**src/rtl/fpio_pkg.sv**
```systemverilog
// Shared fpio types and constants: transmit-shifter state encoding and default word width.
`timescale 1ns/1ps
package fpio_pkg;

  localparam int FPIO_DATA_WIDTH = 8;

  typedef enum logic [0:0] {
    IDLE  = 1'b0,
    SHIFT = 1'b1
  } fpio_tx_state_e;

  // Counter width for values 0..n-1, never narrower than one bit.
  function automatic int fpio_cnt_width(input int n);
    return (n > 1) ? $clog2(n) : 1;
  endfunction

endpackage

```
**src/rtl/fpio_bit_timer.sv**
```systemverilog
// Half-period timer: counts div_q+1 cycles per half bit and toggles phase at each half end.
`timescale 1ns/1ps
module fpio_bit_timer #(
  parameter int DIV_BITS = 16
) (
  input  logic                clk,
  input  logic                rst,
  input  logic                start,
  input  logic                run,
  input  logic [DIV_BITS-1:0] div_q,
  output logic                half_end,
  output logic                phase
);

  logic [DIV_BITS-1:0] half_cnt_q, half_cnt_d;
  logic                phase_q, phase_d;

  assign half_end = run && (half_cnt_q == div_q);
  assign phase    = phase_q;

  // A start coincides with the final half_end on back-to-back bytes and must win.
  always_comb begin
    half_cnt_d = half_cnt_q;
    phase_d    = phase_q;
    if (start) begin
      half_cnt_d = '0;
      phase_d    = 1'b0;
    end else if (half_end) begin
      half_cnt_d = '0;
      phase_d    = ~phase_q;
    end else if (run) begin
      half_cnt_d = half_cnt_q + 1'b1;
    end
  end

  always_ff @(posedge clk) begin
    if (rst) begin
      half_cnt_q <= '0;
      phase_q    <= 1'b0;
    end else begin
      half_cnt_q <= half_cnt_d;
      phase_q    <= phase_d;
    end
  end

endmodule

```
**src/rtl/fpio_tx_shifter.sv**
```systemverilog
// Pops bytes from a show-ahead FIFO and shifts them out on pio_d with a generated shift
// clock and frame strobe; consecutive bytes stream without idle cycles.
`timescale 1ns/1ps
module fpio_tx_shifter
  import fpio_pkg::*;
#(
  parameter int DATA_WIDTH = FPIO_DATA_WIDTH,
  parameter int DIV_BITS   = 16,
  parameter int MSB_FIRST  = 0,
  parameter bit IDLE_LEVEL = 1'b1
) (
  input  logic                  clk,
  input  logic                  rst,
  input  logic                  en,
  input  logic [DIV_BITS-1:0]   divisor,
  input  logic                  fifo_valid,
  input  logic [DATA_WIDTH-1:0] fifo_data,
  output logic                  fifo_rd,
  output logic                  pio_d,
  output logic                  pio_clk,
  output logic                  pio_frame,
  output logic                  busy,
  output logic                  byte_done
);

  localparam int BIT_W = fpio_cnt_width(DATA_WIDTH);
  localparam logic [BIT_W-1:0] LAST_BIT = BIT_W'(DATA_WIDTH - 1);

  fpio_tx_state_e        state_q;
  logic [DATA_WIDTH-1:0] shift_q;
  logic [DATA_WIDTH-1:0] shift_next;
  logic [DIV_BITS-1:0]   div_q;
  logic [BIT_W-1:0]      bit_cnt_q;
  logic                  pio_d_q;
  logic                  pio_frame_q;

  logic half_end;
  logic phase;
  logic bit_end;
  logic byte_end;
  logic load;
  logic load_bit;
  logic next_bit;

  generate
    if (MSB_FIRST != 0) begin : g_msb_first
      assign shift_next = shift_q << 1;
      assign load_bit   = fifo_data[DATA_WIDTH-1];
      assign next_bit   = shift_next[DATA_WIDTH-1];
    end else begin : g_lsb_first
      assign shift_next = shift_q >> 1;
      assign load_bit   = fifo_data[0];
      assign next_bit   = shift_next[0];
    end
  endgenerate

  assign bit_end  = (state_q == SHIFT) && half_end && phase;
  assign byte_end = bit_end && (bit_cnt_q == LAST_BIT);

  // A pop happens from IDLE or in the last cycle of a byte, never while in reset.
  assign load = !rst && en && fifo_valid && ((state_q == IDLE) || byte_end);

  fpio_bit_timer #(
    .DIV_BITS(DIV_BITS)
  ) u_bit_timer (
    .clk      (clk),
    .rst      (rst),
    .start    (load),
    .run      (state_q == SHIFT),
    .div_q    (div_q),
    .half_end (half_end),
    .phase    (phase)
  );

  always_ff @(posedge clk) begin
    if (rst) begin
      state_q     <= IDLE;
      shift_q     <= '0;
      div_q       <= '0;
      bit_cnt_q   <= '0;
      pio_d_q     <= IDLE_LEVEL;
      pio_frame_q <= 1'b0;
    end else begin
      if (load) begin
        state_q     <= SHIFT;
        shift_q     <= fifo_data;
        div_q       <= divisor;
        bit_cnt_q   <= '0;
        pio_d_q     <= load_bit;
        pio_frame_q <= 1'b1;
      end else begin
        case (state_q)
          IDLE: begin
            pio_d_q     <= IDLE_LEVEL;
            pio_frame_q <= 1'b0;
          end
          SHIFT: begin
            if (byte_end) begin
              state_q     <= IDLE;
              bit_cnt_q   <= '0;
              pio_d_q     <= IDLE_LEVEL;
              pio_frame_q <= 1'b0;
            end else if (bit_end) begin
              shift_q   <= shift_next;
              bit_cnt_q <= bit_cnt_q + 1'b1;
              pio_d_q   <= next_bit;
            end
          end
          default: state_q <= IDLE;
        endcase
      end
    end
  end

  assign fifo_rd   = load;
  assign pio_d     = pio_d_q;
  assign pio_clk   = phase;
  assign pio_frame = pio_frame_q;
  assign busy      = (state_q != IDLE);
  assign byte_done = byte_end;

endmodule

```
**config.mk**
```make
export PLATFORM = ihp-sg13g2
export DESIGN_NAME = fpio_tx_shifter
export DESIGN_NICKNAME = d
export VERILOG_FILES = /design/src/rtl/fpio_pkg.sv /design/src/rtl/fpio_bit_timer.sv /design/src/rtl/fpio_tx_shifter.sv
export SDC_FILE = /design/constraint.sdc
export NUM_CORES = 1
export LEC_CHECK = 0
export BUFFER_PORTS_ARGS = -buffer_cell sg13g2_buf_4
export CAP_MARGIN = 20
export CORE_MARGIN = 20
export CORE_UTILIZATION = 25
export DETAILED_ROUTE_END_ITERATION = 12
export PLACE_DENSITY = 0.44
export SLEW_MARGIN = 0
export SYNTH_ARGS = -nofsm -noshare
export SYNTH_HDL_FRONTEND = slang
export SYNTH_HIERARCHICAL = 1
export SYNTH_SLANG_ARGS = --single-unit
```
**constraint.sdc**
```tcl
create_clock -name clk -period 1.9 [get_ports clk]
set_input_delay 0.19 -clock clk [delete_from_list [all_inputs] [get_ports clk]]
set_output_delay 0.19 -clock clk [all_outputs]
set_load 0.005 [all_outputs]
```
**After elaboration in Yosys (flattened, before gate mapping)**

Index checks and enable logic that the tools add are counted.

- Register bits after elaboration: 47
- Output and inout bits: 6

- Add/subtract/negate cells: 2
- Equal/unequal tests: 5
- Mux-type cells: 16
- Bitwise operators: 2
- Reduce and logical (&&, ||, !) cells: 16

Operator list:

| operator | count |
|---|---|
| $mux W8 | 4 |
| $add A16 B1 Y16 const B | 1 |
| $eq A16 B16 Y1 | 1 |
| $mux W1 | 8 |
| $logic_and A1 B1 Y1 | 7 |
| $mux W3 | 2 |
| $reduce_bool A2 Y1 | 3 |
| $ne A4 B2 Y1 const B | 1 |
| $pmux W1 S2 | 2 |
| $add A3 B1 Y3 const B | 1 |
| $eq A3 B3 Y1 const B | 1 |
| $ne A3 B2 Y1 const B | 1 |
| $reduce_and A3 Y1 | 1 |
| $reduce_or A3 Y1 | 1 |
| $ne A2 B2 Y1 const B | 1 |
| $not A1 Y1 | 2 |
| $reduce_and A2 Y1 | 1 |
| $reduce_or A2 Y1 | 1 |
| $logic_not A1 Y1 | 1 |
| $logic_or A1 B1 Y1 | 1 |

**Longest topological paths before layout**

Gate-level depths: netlist of run 1.

- Depth after elaboration: 9
- Mapped depth: 14
- Depth with buffers taken out: 11

**Cells and area by module**

The synthesis of run 1 kept the hierarchy.

Modules (own cells, without submodules):

| module | instances | cells each | area each (um^2) | seq. area each (um^2) |
|---|---|---|---|---|
| fpio_tx_shifter | 1 | 130 | 2592.7 | 1420.7 |
| fpio_bit_timer | 1 | 103 | 1787.2 | 832.8 |

**Worst setup path after synthesis of run 1**

Ideal clock, no wire load.

- Kind: flip-flop to flip-flop
- From: register u_bit_timer.half_cnt_q[8]
- To: register u_bit_timer.half_cnt_q[8]
- Library setup time: 0.120 ns
- Arrival: 1.743 ns
- Required time: 1.780 ns
- Setup slack: 0.037 ns
- Stages on the path, launching flop included: 15
- Path buffers: 3
- Period minus slack after synthesis: 1.863 ns
- Cells stage by stage: dfrbpq_1 xor2_1 nor4_1 nand4_1 nor2_1 nand2_1 o21ai_1 nand2b_2 buf_8 inv_2 nor2_1 o21ai_1 buf_4 buf_8 nor2_1

- Longest elaborated chain between the ends: 8
- Elaborated cells between the ends (all ways): 9

RTL lines:

| element | RTL line | RTL |
|---|---|---|
| start: declaration | fpio_bit_timer.sv:15 | `logic [DIV_BITS-1:0] half_cnt_q, half_cnt_d;` |
| start signal: assignment | fpio_bit_timer.sv:41 | `half_cnt_q <= half_cnt_d;` |
| $eq A16 B16 Y1 | fpio_bit_timer.sv:18 | `assign half_end = run && (half_cnt_q == div_q);` |
| $logic_and A1 B1 Y1 | fpio_bit_timer.sv:18 |  |
| net half_end | fpio_tx_shifter.sv:37 | `logic half_end;` |
| $logic_and A1 B1 Y1 (2 in a row) | fpio_tx_shifter.sv:57 | `assign bit_end = (state_q == SHIFT) && half_end && phase;` |
| $logic_and A1 B1 Y1 | fpio_tx_shifter.sv:58 | `assign byte_end = bit_end && (bit_cnt_q == LAST_BIT);` |
| $logic_or A1 B1 Y1 | fpio_tx_shifter.sv:61 | `assign load = !rst && en && fifo_valid && ((state_q == IDLE) \|\| byte_end);` |
| $logic_and A1 B1 Y1 | fpio_tx_shifter.sv:61 |  |
| net fifo_rd | fpio_tx_shifter.sv:18 | `output logic fifo_rd,` |
| $reduce_or A3 Y1 (no line) | n/a |  |

The timed path passes the listed nets, and every way through them passes these cells.
A chain may end at the register's enable or synchronous reset.

**Worst setup path after layout of run 1**

- From: register u_bit_timer.half_cnt_q[0]
- To: register div_q[11]

- Longest elaborated chain between the ends: 7

RTL lines:

| element | RTL line | RTL |
|---|---|---|
| $eq A16 B16 Y1 | fpio_bit_timer.sv:18 |  |
| $logic_and A1 B1 Y1 | fpio_bit_timer.sv:18 |  |
| net half_end | fpio_tx_shifter.sv:37 |  |
| $logic_and A1 B1 Y1 (2 in a row) | fpio_tx_shifter.sv:57 |  |
| $logic_and A1 B1 Y1 | fpio_tx_shifter.sv:58 |  |
| $logic_or A1 B1 Y1 | fpio_tx_shifter.sv:61 |  |
| $logic_and A1 B1 Y1 | fpio_tx_shifter.sv:61 |  |
| end signal: assignment | fpio_tx_shifter.sv:87 | `div_q <= divisor;` |
| end: declaration | fpio_tx_shifter.sv:32 | `logic [DIV_BITS-1:0] div_q;` |

The timed path passes the listed nets, and every way through them passes these cells.

==> impl_metrics.env, run 1 <==
export IMPL_power_density_nw_per_um2=358
export IMPL_core_area_um2=17000
export IMPL_antenna_left=0
export IMPL_clock_sinks=46
export IMPL_wire_per_inst_um=23.2
export IMPL_hp_start="fifo_data[4]"
export IMPL_drt_pass1_iter_count=4
export IMPL_hp_class="input port to flip-flop"
export IMPL_worst_pin_slew_ns=0.276
export IMPL_metal4_usage_pct=0
export IMPL_cts_root_buf="buf_4"
export IMPL_cp_max_fo=8
export IMPL_grt_pass1_wl_um=12000
export IMPL_outcome="finished, final reports clean"
export IMPL_reg2reg_depth=10
export IMPL_p_leak_nw=745
export IMPL_cts_buffers=9
export IMPL_required_ns=2.02
export IMPL_synthSimpleGateAreaFrac_pct=17.9
export IMPL_diodes=0
export IMPL_drc=0
export IMPL_worstSetupPathType="flip-flop to flip-flop"
export IMPL_yosysWarnings=4
export IMPL_finalHoldViolCount=0
export IMPL_cp_depth=10
export IMPL_grt_max_degree=9
export IMPL_hold_buffers=0
export IMPL_clock_latency_ns=0.24
export IMPL_startpoint_type="flip-flop"
export IMPL_place_ws_ns=0.00689
export IMPL_endpoint_kind="flip-flop"
export IMPL_slowest_stage="dfrbpq_1"
export IMPL_cp_common_cell="buf_1"
export IMPL_drv_cap=0
export IMPL_num_tap_cells=0
export IMPL_yosysSeqAreaShare_pct=51.5
export IMPL_grt_antenna_before_repair=0
export IMPL_synth_mux_area_share_pct=8.53
export IMPL_die_h_um=172
export IMPL_grt_pass1_vias=1842
export IMPL_rows=34
export IMPL_synth_compound_area_share_pct=5.09
export IMPL_crit_path_start="u_bit_timer/half_cnt_q[0]"
export IMPL_critPathTopFamily="simple AND/OR/NAND/NOR gates"
export IMPL_synth_comb_area_leader="simple AND/OR/NAND/NOR gates"
export IMPL_fin_crit_ns=1.73
export IMPL_port_buffers=33
export IMPL_synth_area_um2=4380
export IMPL_hold_end="shift_q[4]"
export IMPL_relSlewSlack_pct=89.0
export IMPL_use_metal3_pct=6.36
export IMPL_holdWs_ns=0.129
export IMPL_start_util_pct=25.8
export IMPL_cpPeakStageDelay_ns=0.23
export IMPL_htreeDepth=3
export IMPL_finalMaxSlewViolations=0
export IMPL_holdPathStages=3
export IMPL_globalRoute_busiestLayer="Metal2"
export IMPL_drt_iter0_drc=66
export IMPL_tritoncts="done"
export IMPL_fin_nets=362
export IMPL_finalCritPeriodShare_pct=91.0
export IMPL_clock_skew_ns=0.00595
export IMPL_finalSetupViolCount=0
export IMPL_regToRegStartpoint="u_bit_timer/half_cnt_q[0]"
export IMPL_timing_rr_end="div_q[11]"
export IMPL_worst_slack_ns=0.170
export IMPL_clockBufferDepth=2
export IMPL_gr_total_overflow=0
export IMPL_layout_drive_gt1_share_pct=17.7
export IMPL_final_util_pct=31.6
export IMPL_track_usage_pct=3.75
export IMPL_vias=1690
export IMPL_tns_ns=0
export IMPL_yosys_register_bits=46
export IMPL_crit_buf_inv=2
export IMPL_clkTransAtPathRegs_ns=0.05
export IMPL_synthCells=233
export IMPL_r2r_slack_ns=0.17
export IMPL_vdd_drop_max_uv=3370
export IMPL_synthXorXnorAreaFrac_pct=11.6
export IMPL_cp_data_arrival_time_ns=1.85
export IMPL_crit_chain="xor2_1 > nor4_2 > nand4_1 > nor2_1 > nand2_1 > o21ai_1 > nand2b_2 > buf_1 > buf_1 > mux2_1"
export IMPL_die_w_um=172
export IMPL_mostFrequentLayoutCell="tiehi"
export IMPL_drv_fanout=0
export IMPL_mostFrequentLayoutCells="tiehi, dfrbpq_1, buf_4, xor2_1, nor2_1"
export IMPL_syn2layout_area_growth_pct=22.6
export IMPL_grtUsagemetal2_pct=8.91
export IMPL_die_area_um2=29700
export IMPL_gp_congestion=0.477
export IMPL_wirelength_um=7750
export IMPL_synth_cell_types=33
export IMPL_dp_hpwl_um=6210
export IMPL_fmax_ghz=0.578
export IMPL_postSynthAreaPerCell_um2=18.8
export IMPL_via_per_inst=5.06
export IMPL_ioPinCount=34
[tightest hold or removal path: stages]
cell and delay, ns:
buf_4 0.06, inv_1 0.03, a221oi_1 0.06
[how the worst max path moves through the flow]
stage,to
global route,div_q[13]
CTS,u_bit_timer/half_cnt_q[10]
floorplan,u_bit_timer/half_cnt_q[8]
global placement,shift_q[4]
detailed placement,div_q[15]
finish,div_q[11]
[registers in the layout (all words and copies together), names as in the netlist]
signal and count:
bit_cnt_q 3, busy 1, div_q 16, pio_d 1
pio_frame 1, shift_q 7, u_bit_timer/half_cnt_q 16, u_bit_timer/phase 1
[stage by stage]
| step | std cells | total power (W) | area, µm² |
|---|---|---|---|
| final | 334 | 0.00192 | 5370 |
| after global routing | 334 | 0.00200 | 5370 |
| after CTS | 331 | 0.00194 | 5330 |
| after detailed placement | 321 | 0.00154 | 5180 |
| after global placement | 321 | 0.00154 | 5180 |
| after floorplan | 277 | 0.00147 | 4700 |
[power by group]
part / switching [W] / internal (W) / total (W)
registers: 0.0000167 / 0.00135 / 0.00136
clock network: 0.000221 / 0.000178 / 0.000400
logic: 0.0000691 / 0.0000883 / 0.000157
total: 0.000307 / 0.00161 / 0.00192
[kinds of logic (layout without fill, tap and decap cells)]
family	count (synthesis)	after routing
and+or+nand+nor	85	85
other	2	46
AOI/OAI and AO/OA	22	22
xor gates and xnor gates	35	35
muxes	20	20
DFF	46	46
buffers and inverters	23	80
[area by class of cell]
class	instances	area, µm²
inverters	14	81.6
fillers	1131	11600
repair buffers	55	644
clock inverters	2	10.9
clock buffers	9	131
flip-flops and latches	46	2260
tie cells	46	334
multi-input cells	162	1910
[Yosys cell counts]
cell type / count / area [µm²]
a221oi_1: 3 / 43.5
nand2b_1: 2 / 18.1
a21oi_1: 6 / 54.4
xnor2_1: 5 / 72.6
mux2_1: 14 / 254
nor3_2: 1 / 16.3
o21ai_1: 10 / 90.7
nand2_1: 5 / 36.3
dfrbpq_1: 46 / 2250
a21o_1: 1 / 12.7
or2_2: 1 / 10.9
nand3_1: 10 / 90.7
and3_1: 5 / 63.5
nand4_1: 8 / 87.1
a22oi_1: 2 / 21.7
buf_4: 1 / 14.5
tiehi: 2 / 14.5
buf_16: 1 / 45.4
mux2_2: 6 / 120
or3_2: 1 / 14.5
nand3b_1: 1 / 12.7
buf_1: 5 / 36.3
nor3_1: 4 / 36.3
or2_1: 1 / 9.07
nor2_1: 21 / 152
nand2b_2: 1 / 14.5
buf_8: 2 / 47.2
and2_1: 4 / 36.3
nor4_1: 3 / 32.7
xor2_1: 30 / 435
inv_1: 13 / 70.8
inv_2: 1 / 7.26
nor2b_1: 17 / 154
[what timing repair did]
action,in CTS,in global routing
resized for setup,2,4
setup buffers,0,3
pin swaps,1,3
endpoints found under the setup margin,5,24
[per-layer routing]
metal | vias to the layer above | wire length, µm
Metal5 | - | 0
Metal4 | 0 | 33
Metal2 | 703 | 4220
Metal1 | 979 | -
Metal3 | 8 | 3500
(Power assumes the default switching activity.)
==> run 2, diff against run 1 <==
--- a/config.mk
+++ b/config.mk
@@ -5,12 +5,12 @@
 export SDC_FILE = /design/constraint.sdc
 export NUM_CORES = 1
 export LEC_CHECK = 0
+export ABC_AREA = 1
 export BUFFER_PORTS_ARGS = -buffer_cell sg13g2_buf_4
 export CAP_MARGIN = 20
 export CORE_MARGIN = 20
 export CORE_UTILIZATION = 25
 export DETAILED_ROUTE_END_ITERATION = 12
-export PLACE_DENSITY = 0.44
 export SLEW_MARGIN = 0
 export SYNTH_ARGS = -nofsm -noshare
 export SYNTH_HDL_FRONTEND = slang
==> run 2 against run 1 <==
Synthesized cell count up 36%. Hold slack worse by 0.019 ns. Critical path depth up 4. Wire length up 12%. Non-clock buffer count up 6. Total power up 0.24%. Design area up 6.9%. Setup slack worse by 0.086 ns. Combinational power up 6%. Clock-buffer cell count unchanged. Sequential share of layout area down 2.6 points. Global-route usage up 0.24 points. Critical endpoint is now fifo_rd.
==> impl_metrics.env, run 2 <==
export IMPL_layout_cells_non_filler=427
export IMPL_cp_max_fo=4
export IMPL_synth_area_um2=4550
export IMPL_grt_pass1_wl_um=13700
export IMPL_synth_most_common_cell="inv_1"
export IMPL_grt_antenna_before_repair=0
export IMPL_ys_flop_type="dfrbpq_1"
export IMPL_power_density_nw_per_um2=335
export IMPL_finalMaxSlewViolations=0
export IMPL_core_area_um2=17300
export IMPL_synthXorXnorAreaFrac_pct=2.87
export IMPL_synth_top_area_share_pct=49.5
export IMPL_cp_data_arrival_time_ns=1.63
export IMPL_drt_pass1_iter_count=4
export IMPL_grt_max_degree=9
export IMPL_drv_cap=0
export IMPL_htreeDepth=3
export IMPL_die_area_um2=30600
export IMPL_die_h_um=175
export IMPL_worstSetupPathType="flip-flop to output port"
export IMPL_mostFrequentLayoutCells="inv_1, tiehi, nand2_1, dfrbpq_1, buf_4"
export IMPL_clockBufferDepth=2
export IMPL_drc=0
export IMPL_syn2layout_area_growth_pct=26.2
export IMPL_finalHoldViolCount=0
export IMPL_finalSetupViolCount=0
export IMPL_reg_largest_list="div_q (16), u_bit_timer/half_cnt_q (16), shift_q (7)"
export IMPL_diodes=0
export IMPL_fin_crit_ns=1.82
export IMPL_port_buffers=33
export IMPL_wire_per_inst_um=20.4
export IMPL_die_w_um=175
export IMPL_hp_class="input port to flip-flop"
export IMPL_synth_comb_area_leader="simple AND/OR/NAND/NOR gates"
export IMPL_yosysWarnings=4
export IMPL_synth_mux_area_share_pct=0
export IMPL_fin_nets=455
export IMPL_synthCells=316
export IMPL_start_util_pct=26.3
export IMPL_antenna_left=0
export IMPL_hold_buffers=0
export IMPL_tritoncts="done"
export IMPL_drt_iter0_drc=129
export IMPL_via_per_inst=5.27
export IMPL_grt_pass1_vias=2238
export IMPL_vias=2250
export IMPL_yosysSeqAreaShare_pct=49.5
export IMPL_p_leak_nw=738
export IMPL_relSlewSlack_pct=90.0
export IMPL_num_tap_cells=0
export IMPL_ioPinCount=34
export IMPL_drv_fanout=0
export IMPL_cpPeakStageDelay_ns=0.21
export IMPL_final_util_pct=33.2
export IMPL_clock_sinks=46
export IMPL_synthSimpleGateAreaFrac_pct=30.1
export IMPL_cp_common_cell="nand2_2"
export IMPL_rows=34
export IMPL_cts_buffers=9
export IMPL_synth_cell_types=26
export IMPL_yosys_register_bits=46
export IMPL_clkTransAtPathRegs_ns=0.05
export IMPL_vdd_drop_max_uv=1690
export IMPL_clock_latency_ns=0.24
export IMPL_slowest_stage="dfrbpq_2"
export IMPL_fmax_ghz=0.551
export IMPL_outcome="finished, final reports clean"
export IMPL_postSynthAreaPerCell_um2=14.4
export IMPL_crit_chain="inv_4 > nor2_2 > nor4_2 > nand4_1 > nor4_2 > and4_1 > nand2_2 > nor2_2 > nand2_2 > nand2_2 > nand2_2 > inv_4 > buf_8 > buf_8"
export IMPL_wirelength_um=8690
export IMPL_layout_drive_gt1_share_pct=19.4
export IMPL_mostFrequentLayoutCell="inv_1"
export IMPL_tns_ns=0
export IMPL_gr_total_overflow=0
export IMPL_dp_hpwl_um=6970
export IMPL_cts_root_buf="buf_4"
export IMPL_worst_pin_slew_ns=0.252
export IMPL_finalCritPeriodShare_pct=95.6
export IMPL_required_ns=1.71
export IMPL_place_inst=402
export IMPL_synthTopCellsByArea="dfrbpq_1, inv_1, nand2_1, nor2_1, nor3_1"
export IMPL_synth_common_cells="inv_1, dfrbpq_1, nand2_1"
export IMPL_gp_congestion=0.512
export IMPL_endpoint_kind="output port"
export IMPL_yosysTopAreaCell="dfrbpq_1"
export IMPL_startpoint_type="flip-flop"
export IMPL_track_usage_pct=3.99
export IMPL_clock_skew_ns=0.00453
export IMPL_synth_compound_area_share_pct=7.85
export IMPL_rsz0062_at_grt="true"
==> run 2: changes by cell type after synthesis, moves of 14 or more <==
cell / previous run / this run
nor3_1: 4 / 22
mux2_1: 14 / 0
inv_1: 13 / 57
nor2_1: 21 / 38
xor2_1: 30 / 5
nand2_1: 5 / 42
==> run 2: per-stage QoR <==
stage          area (µm²)  worst slack, ns  hold slack (ns)  power, W
2_1_floorplan        4870            0.136            0.243   0.00146
6_report             5740           0.0839            0.109   0.00192
5_1_grt              5740          -0.0339           0.0864   0.00199
4_1_cts              5580          0.00186           0.0960   0.00193
3_5_place_dp         5360           0.0776            0.294   0.00153
3_3_place_gp         5360            0.127            0.291   0.00152
==> run 2: kinds of logic after synthesis <==
kind of cell / count (synthesis)
AOI/OAI and AO/OA: 38
xor gates and xnor gates: 9
buffers and inverters: 64
DFF: 46
other: 2
and+or+nand+nor: 157
==> run 2: worst paths after layout <==
check	startpoint	to	slack, ns	depth (start not counted)
setup / recovery	u_bit_timer/half_cnt_q[9]	fifo_rd	0.08	14
hold / removal	divisor[9]	div_q[9]	0.11	3
setup reg to reg	u_bit_timer/half_cnt_q[9]	shift_q[4]	0.11	18
hold reg to reg	div_q[0]	div_q[0]	0.30	2
==> run 2: final cells by class <==
cell class | instances | area [µm²]
multi-input combinational | 204 | 1900
fill | 1166 | 11500
clock buffer | 9 | 131
tie | 46 | 334
clock inverter | 2 | 10.9
timing repair buffer | 61 | 758
sequential | 46 | 2260
inverter | 59 | 347
==> run 2: critical path: cells and delay by family, from the launching register on <==
kind / cells / cell delay (ns)
buf+inv: 4 / 0.21
flops: 1 / 0.21
simple gates: 10 / 0.97
==> run 2: repair_timing <==
action,CTS,global route
pin swaps,5,9
gates resized for setup,12,17
gates cloned,0,0
endpoints found under the setup margin,1,33
setup buffers,5,11
==> run 2: power by group <==
part / internal [W] / switching (W) / total, W
clock: 0.000177 / 0.000219 / 0.000397
sequential: 0.00134 / 0.0000164 / 0.00136
combinational: 0.0000825 / 0.0000832 / 0.000166
total: 0.00160 / 0.000319 / 0.00192
==> run 2: metal layers <==
layer	vias up	GRT usage [%]	wire length, µm
Metal5	-	0	0
Metal4	0	0	197
Metal3	44	6.47	3900
Metal1	1223	-	-
Metal2	983	9.88	4600
==> run 3, diff against run 2 <==
--- a/config.mk
+++ b/config.mk
@@ -11,6 +11,7 @@
 export CORE_MARGIN = 20
 export CORE_UTILIZATION = 25
 export DETAILED_ROUTE_END_ITERATION = 12
+export SETUP_SLACK_MARGIN = 0.1
 export SLEW_MARGIN = 0
 export SYNTH_ARGS = -nofsm -noshare
 export SYNTH_HDL_FRONTEND = slang
==> run 3 against run 2 <==
Setup slack improved by 0.028 ns. Combinational power increased by 13%. Sequential power about the same. Highest routed layer is now Metal5. Wire length increased by 7.2%. Via count increased by 6.4%. Sequential share of layout area decreased by 1.8 points. Total power increased by 1.2%. Critical path type is now flip-flop to flip-flop. Critical path depth increased by 7.
==> impl_metrics.env, run 3 (same netlist as run 2, synthesis figures left out) <==
export IMPL_outcome="finished, final reports clean"
export IMPL_power_frac_comb_pct=9.6
export IMPL_clock_latency_ns=0.24
export IMPL_grt_antenna_before_repair=0
export IMPL_crit_path_start="u_bit_timer/half_cnt_q[11]"
export IMPL_startpoint_type="flip-flop"
export IMPL_drt_iter0_drc=111
export IMPL_reg_largest_list="div_q (16), u_bit_timer/half_cnt_q (16), shift_q (7)"
export IMPL_vdd_drop_max_uv=2230
export IMPL_globalRoute_busiestLayer="Metal2"
export IMPL_hp_class="input port to flip-flop"
export IMPL_cp_data_arrival_time_ns=1.90
export IMPL_layout_drive_gt1_share_pct=21.9
export IMPL_start_util_pct=26.3
export IMPL_htreeDepth=3
export IMPL_worstSetupPathType="flip-flop to flip-flop"
export IMPL_mostFrequentLayoutCells="inv_1, tiehi, dfrbpq_1, buf_4, nand2_1"
export IMPL_antenna_left=0
export IMPL_worst_pin_slew_ns=0.195
export IMPL_finalHoldViolCount=0
export IMPL_holdWs_ns=0.113
export IMPL_clock_sinks=46
export IMPL_sw_frac_of_total_pct=16.9
export IMPL_die_area_um2=30600
export IMPL_ioPinCount=34
export IMPL_vias=2394
export IMPL_die_w_um=175
export IMPL_required_ns=2.02
export IMPL_fillCellCount=1150
export IMPL_gp_congestion=0.512
export IMPL_power_density_nw_per_um2=324
export IMPL_internal_power_w=0.00162
export IMPL_finalCritPeriodShare_pct=94.1
export IMPL_reg2reg_depth=21
export IMPL_tritoncts="done"
export IMPL_seqPwrFrac_pct=69.9
export IMPL_die_h_um=175
export IMPL_cts_root_buf="buf_4"
export IMPL_drt_pass1_iter_count=4
export IMPL_fmax_ghz=0.559
export IMPL_metal4_usage_pct=0.132
export IMPL_place_ws_ns=0.0776
export IMPL_clkTransAtPathRegs_ns=0.05
export IMPL_drc=0
export IMPL_port_buffers=33
export IMPL_crit_chain="inv_4 > nor2_2 > buf_1 > buf_1 > buf_1 > buf_1 > buf_1 > buf_1 > buf_1 > buf_1 > buf_1 > buf_1 > buf_1 > buf_2 > nor3_2 > nand2_1 > nor2_2 > nand2_2 > nand2_2 > buf_8 > nor3_1"
export IMPL_dp_hpwl_um=6970
export IMPL_syn2layout_area_growth_pct=32.1
export IMPL_cp_common_cell="buf_1"
export IMPL_pwr_share_clk_pct=20.5
export IMPL_wire_per_inst_um=20.8
export IMPL_worst_slack_ns=0.112
export IMPL_gr_total_overflow=0
export IMPL_relSlewSlack_pct=92.2
export IMPL_use_metal3_pct=6.55
export IMPL_drv_cap=0
export IMPL_cpPeakStageDelay_ns=0.21
export IMPL_r2r_slack_ns=0.11
export IMPL_wirelength_um=9310
export IMPL_regToRegStartpoint="u_bit_timer/half_cnt_q[11]"
export IMPL_track_usage_pct=4.11
export IMPL_fin_nets=476
export IMPL_finalMaxSlewViolations=0
export IMPL_grt_max_degree=9
export IMPL_drv_fanout=0
export IMPL_cp_max_fo=8
export IMPL_clockBufferDepth=2
export IMPL_num_tap_cells=0
export IMPL_rows=34
export IMPL_p_leak_nw=725
export IMPL_clock_skew_ns=0.00673
export IMPL_fin_crit_ns=1.79
export IMPL_via_per_inst=5.34
export IMPL_worstSetupEndpoint="u_bit_timer/half_cnt_q[7]"
export IMPL_grt_pass1_wl_um=14200
export IMPL_mostFrequentLayoutCell="inv_1"
export IMPL_core_area_um2=17300
export IMPL_grt_pass1_vias=2352
export IMPL_hold_buffers=0
export IMPL_grtUsagemetal2_pct=10.2
export IMPL_diodes=0
export IMPL_endpoint_kind="flip-flop"
export IMPL_switchingPower_w=0.000329
export IMPL_rsz0062_at_grt="true"
export IMPL_slowest_stage="dfrbpq_2"
export IMPL_timing_rr_end="u_bit_timer/half_cnt_q[7]"
export IMPL_finalSetupViolCount=0
export IMPL_cts_buffers=9
run 3: cell types whose count changed in the layout (fill, tap and decap cells not counted), sizes merged:
cell / delta
buf: +21
run 3: worst min path at each step:
| stage | cells after the start | endpoint | slack [ns] | from |
|---|---|---|---|---|
| after global routing | 3 | div_q[8] | 0.09 | divisor[8] |
| final | 3 | div_q[6] | 0.11 | divisor[6] |
| after CTS | 3 | div_q[8] | 0.1 | divisor[8] |
| after detailed placement | 2 | shift_q[4] | 0.29 | shift_q[5] |
| after global placement | 2 | div_q[0] | 0.29 | div_q[0] |
| after floorplan | 1 | shift_q[1] | 0.24 | rst |
run 3: timing repair:
action | CTS | global route
pin swaps | 6 | 13
setup endpoints to repair | 39 | 46
resized for setup | 24 | 24
setup buffers | 25 | 10
run 3: cell type report:
cell class	instances	area [µm²]	area share, %
flip-flops and latches	46	2260	37.6
multi-input cells	204	1930	32.2
repair buffers	82	998	16.6
inverters	59	343	5.71
tie cells	46	334	5.56
clock buffers	9	131	2.17
clock inverters	2	10.9	0.181
run 3: metal layers:
| metal | share of wire, % | wire length, µm |
|---|---|---|
| Metal5 | 0.33 | 31 |
| Metal3 | 42 | 3950 |
| Metal4 | 4.8 | 447 |
| Metal2 | 52 | 4880 |
run 3: power by group through the flow:
stage,sequential (W),clock (W),combinational [W]
after global placement,0.00138,0,0.000148
after floorplan,0.00137,0,0.0000876
final,0.00136,0.000399,0.000187
after CTS,0.00136,0.000418,0.000163
after global routing,0.00136,0.000445,0.000204
after detailed placement,0.00138,0,0.000149
run 3: worst max-delay path: cells and delay by family, from the launching register on:
family                 cells  cell delay [ns]
flip-flops                 1             0.21
AND/OR/NAND/NOR            7             0.55
buffers and inverters     14             0.92
run 3: metrics by stage:
stage / power (W) / utilization [%] / setup TNS [ns] / instance area (µm²) / cells
after CTS: 0.00194 / 33.6 / 0 / 5800 / 438
after floorplan: 0.00146 / - / 0 / 4870 / 360
after detailed placement: 0.00153 / 31.0 / 0 / 5360 / 402
final: 0.00195 / 34.8 / 0 / 6010 / 448
after global placement: 0.00152 / 31.0 / 0 / 5360 / 402
after global routing: 0.00201 / 34.8 / -0.00563 / 6010 / 448
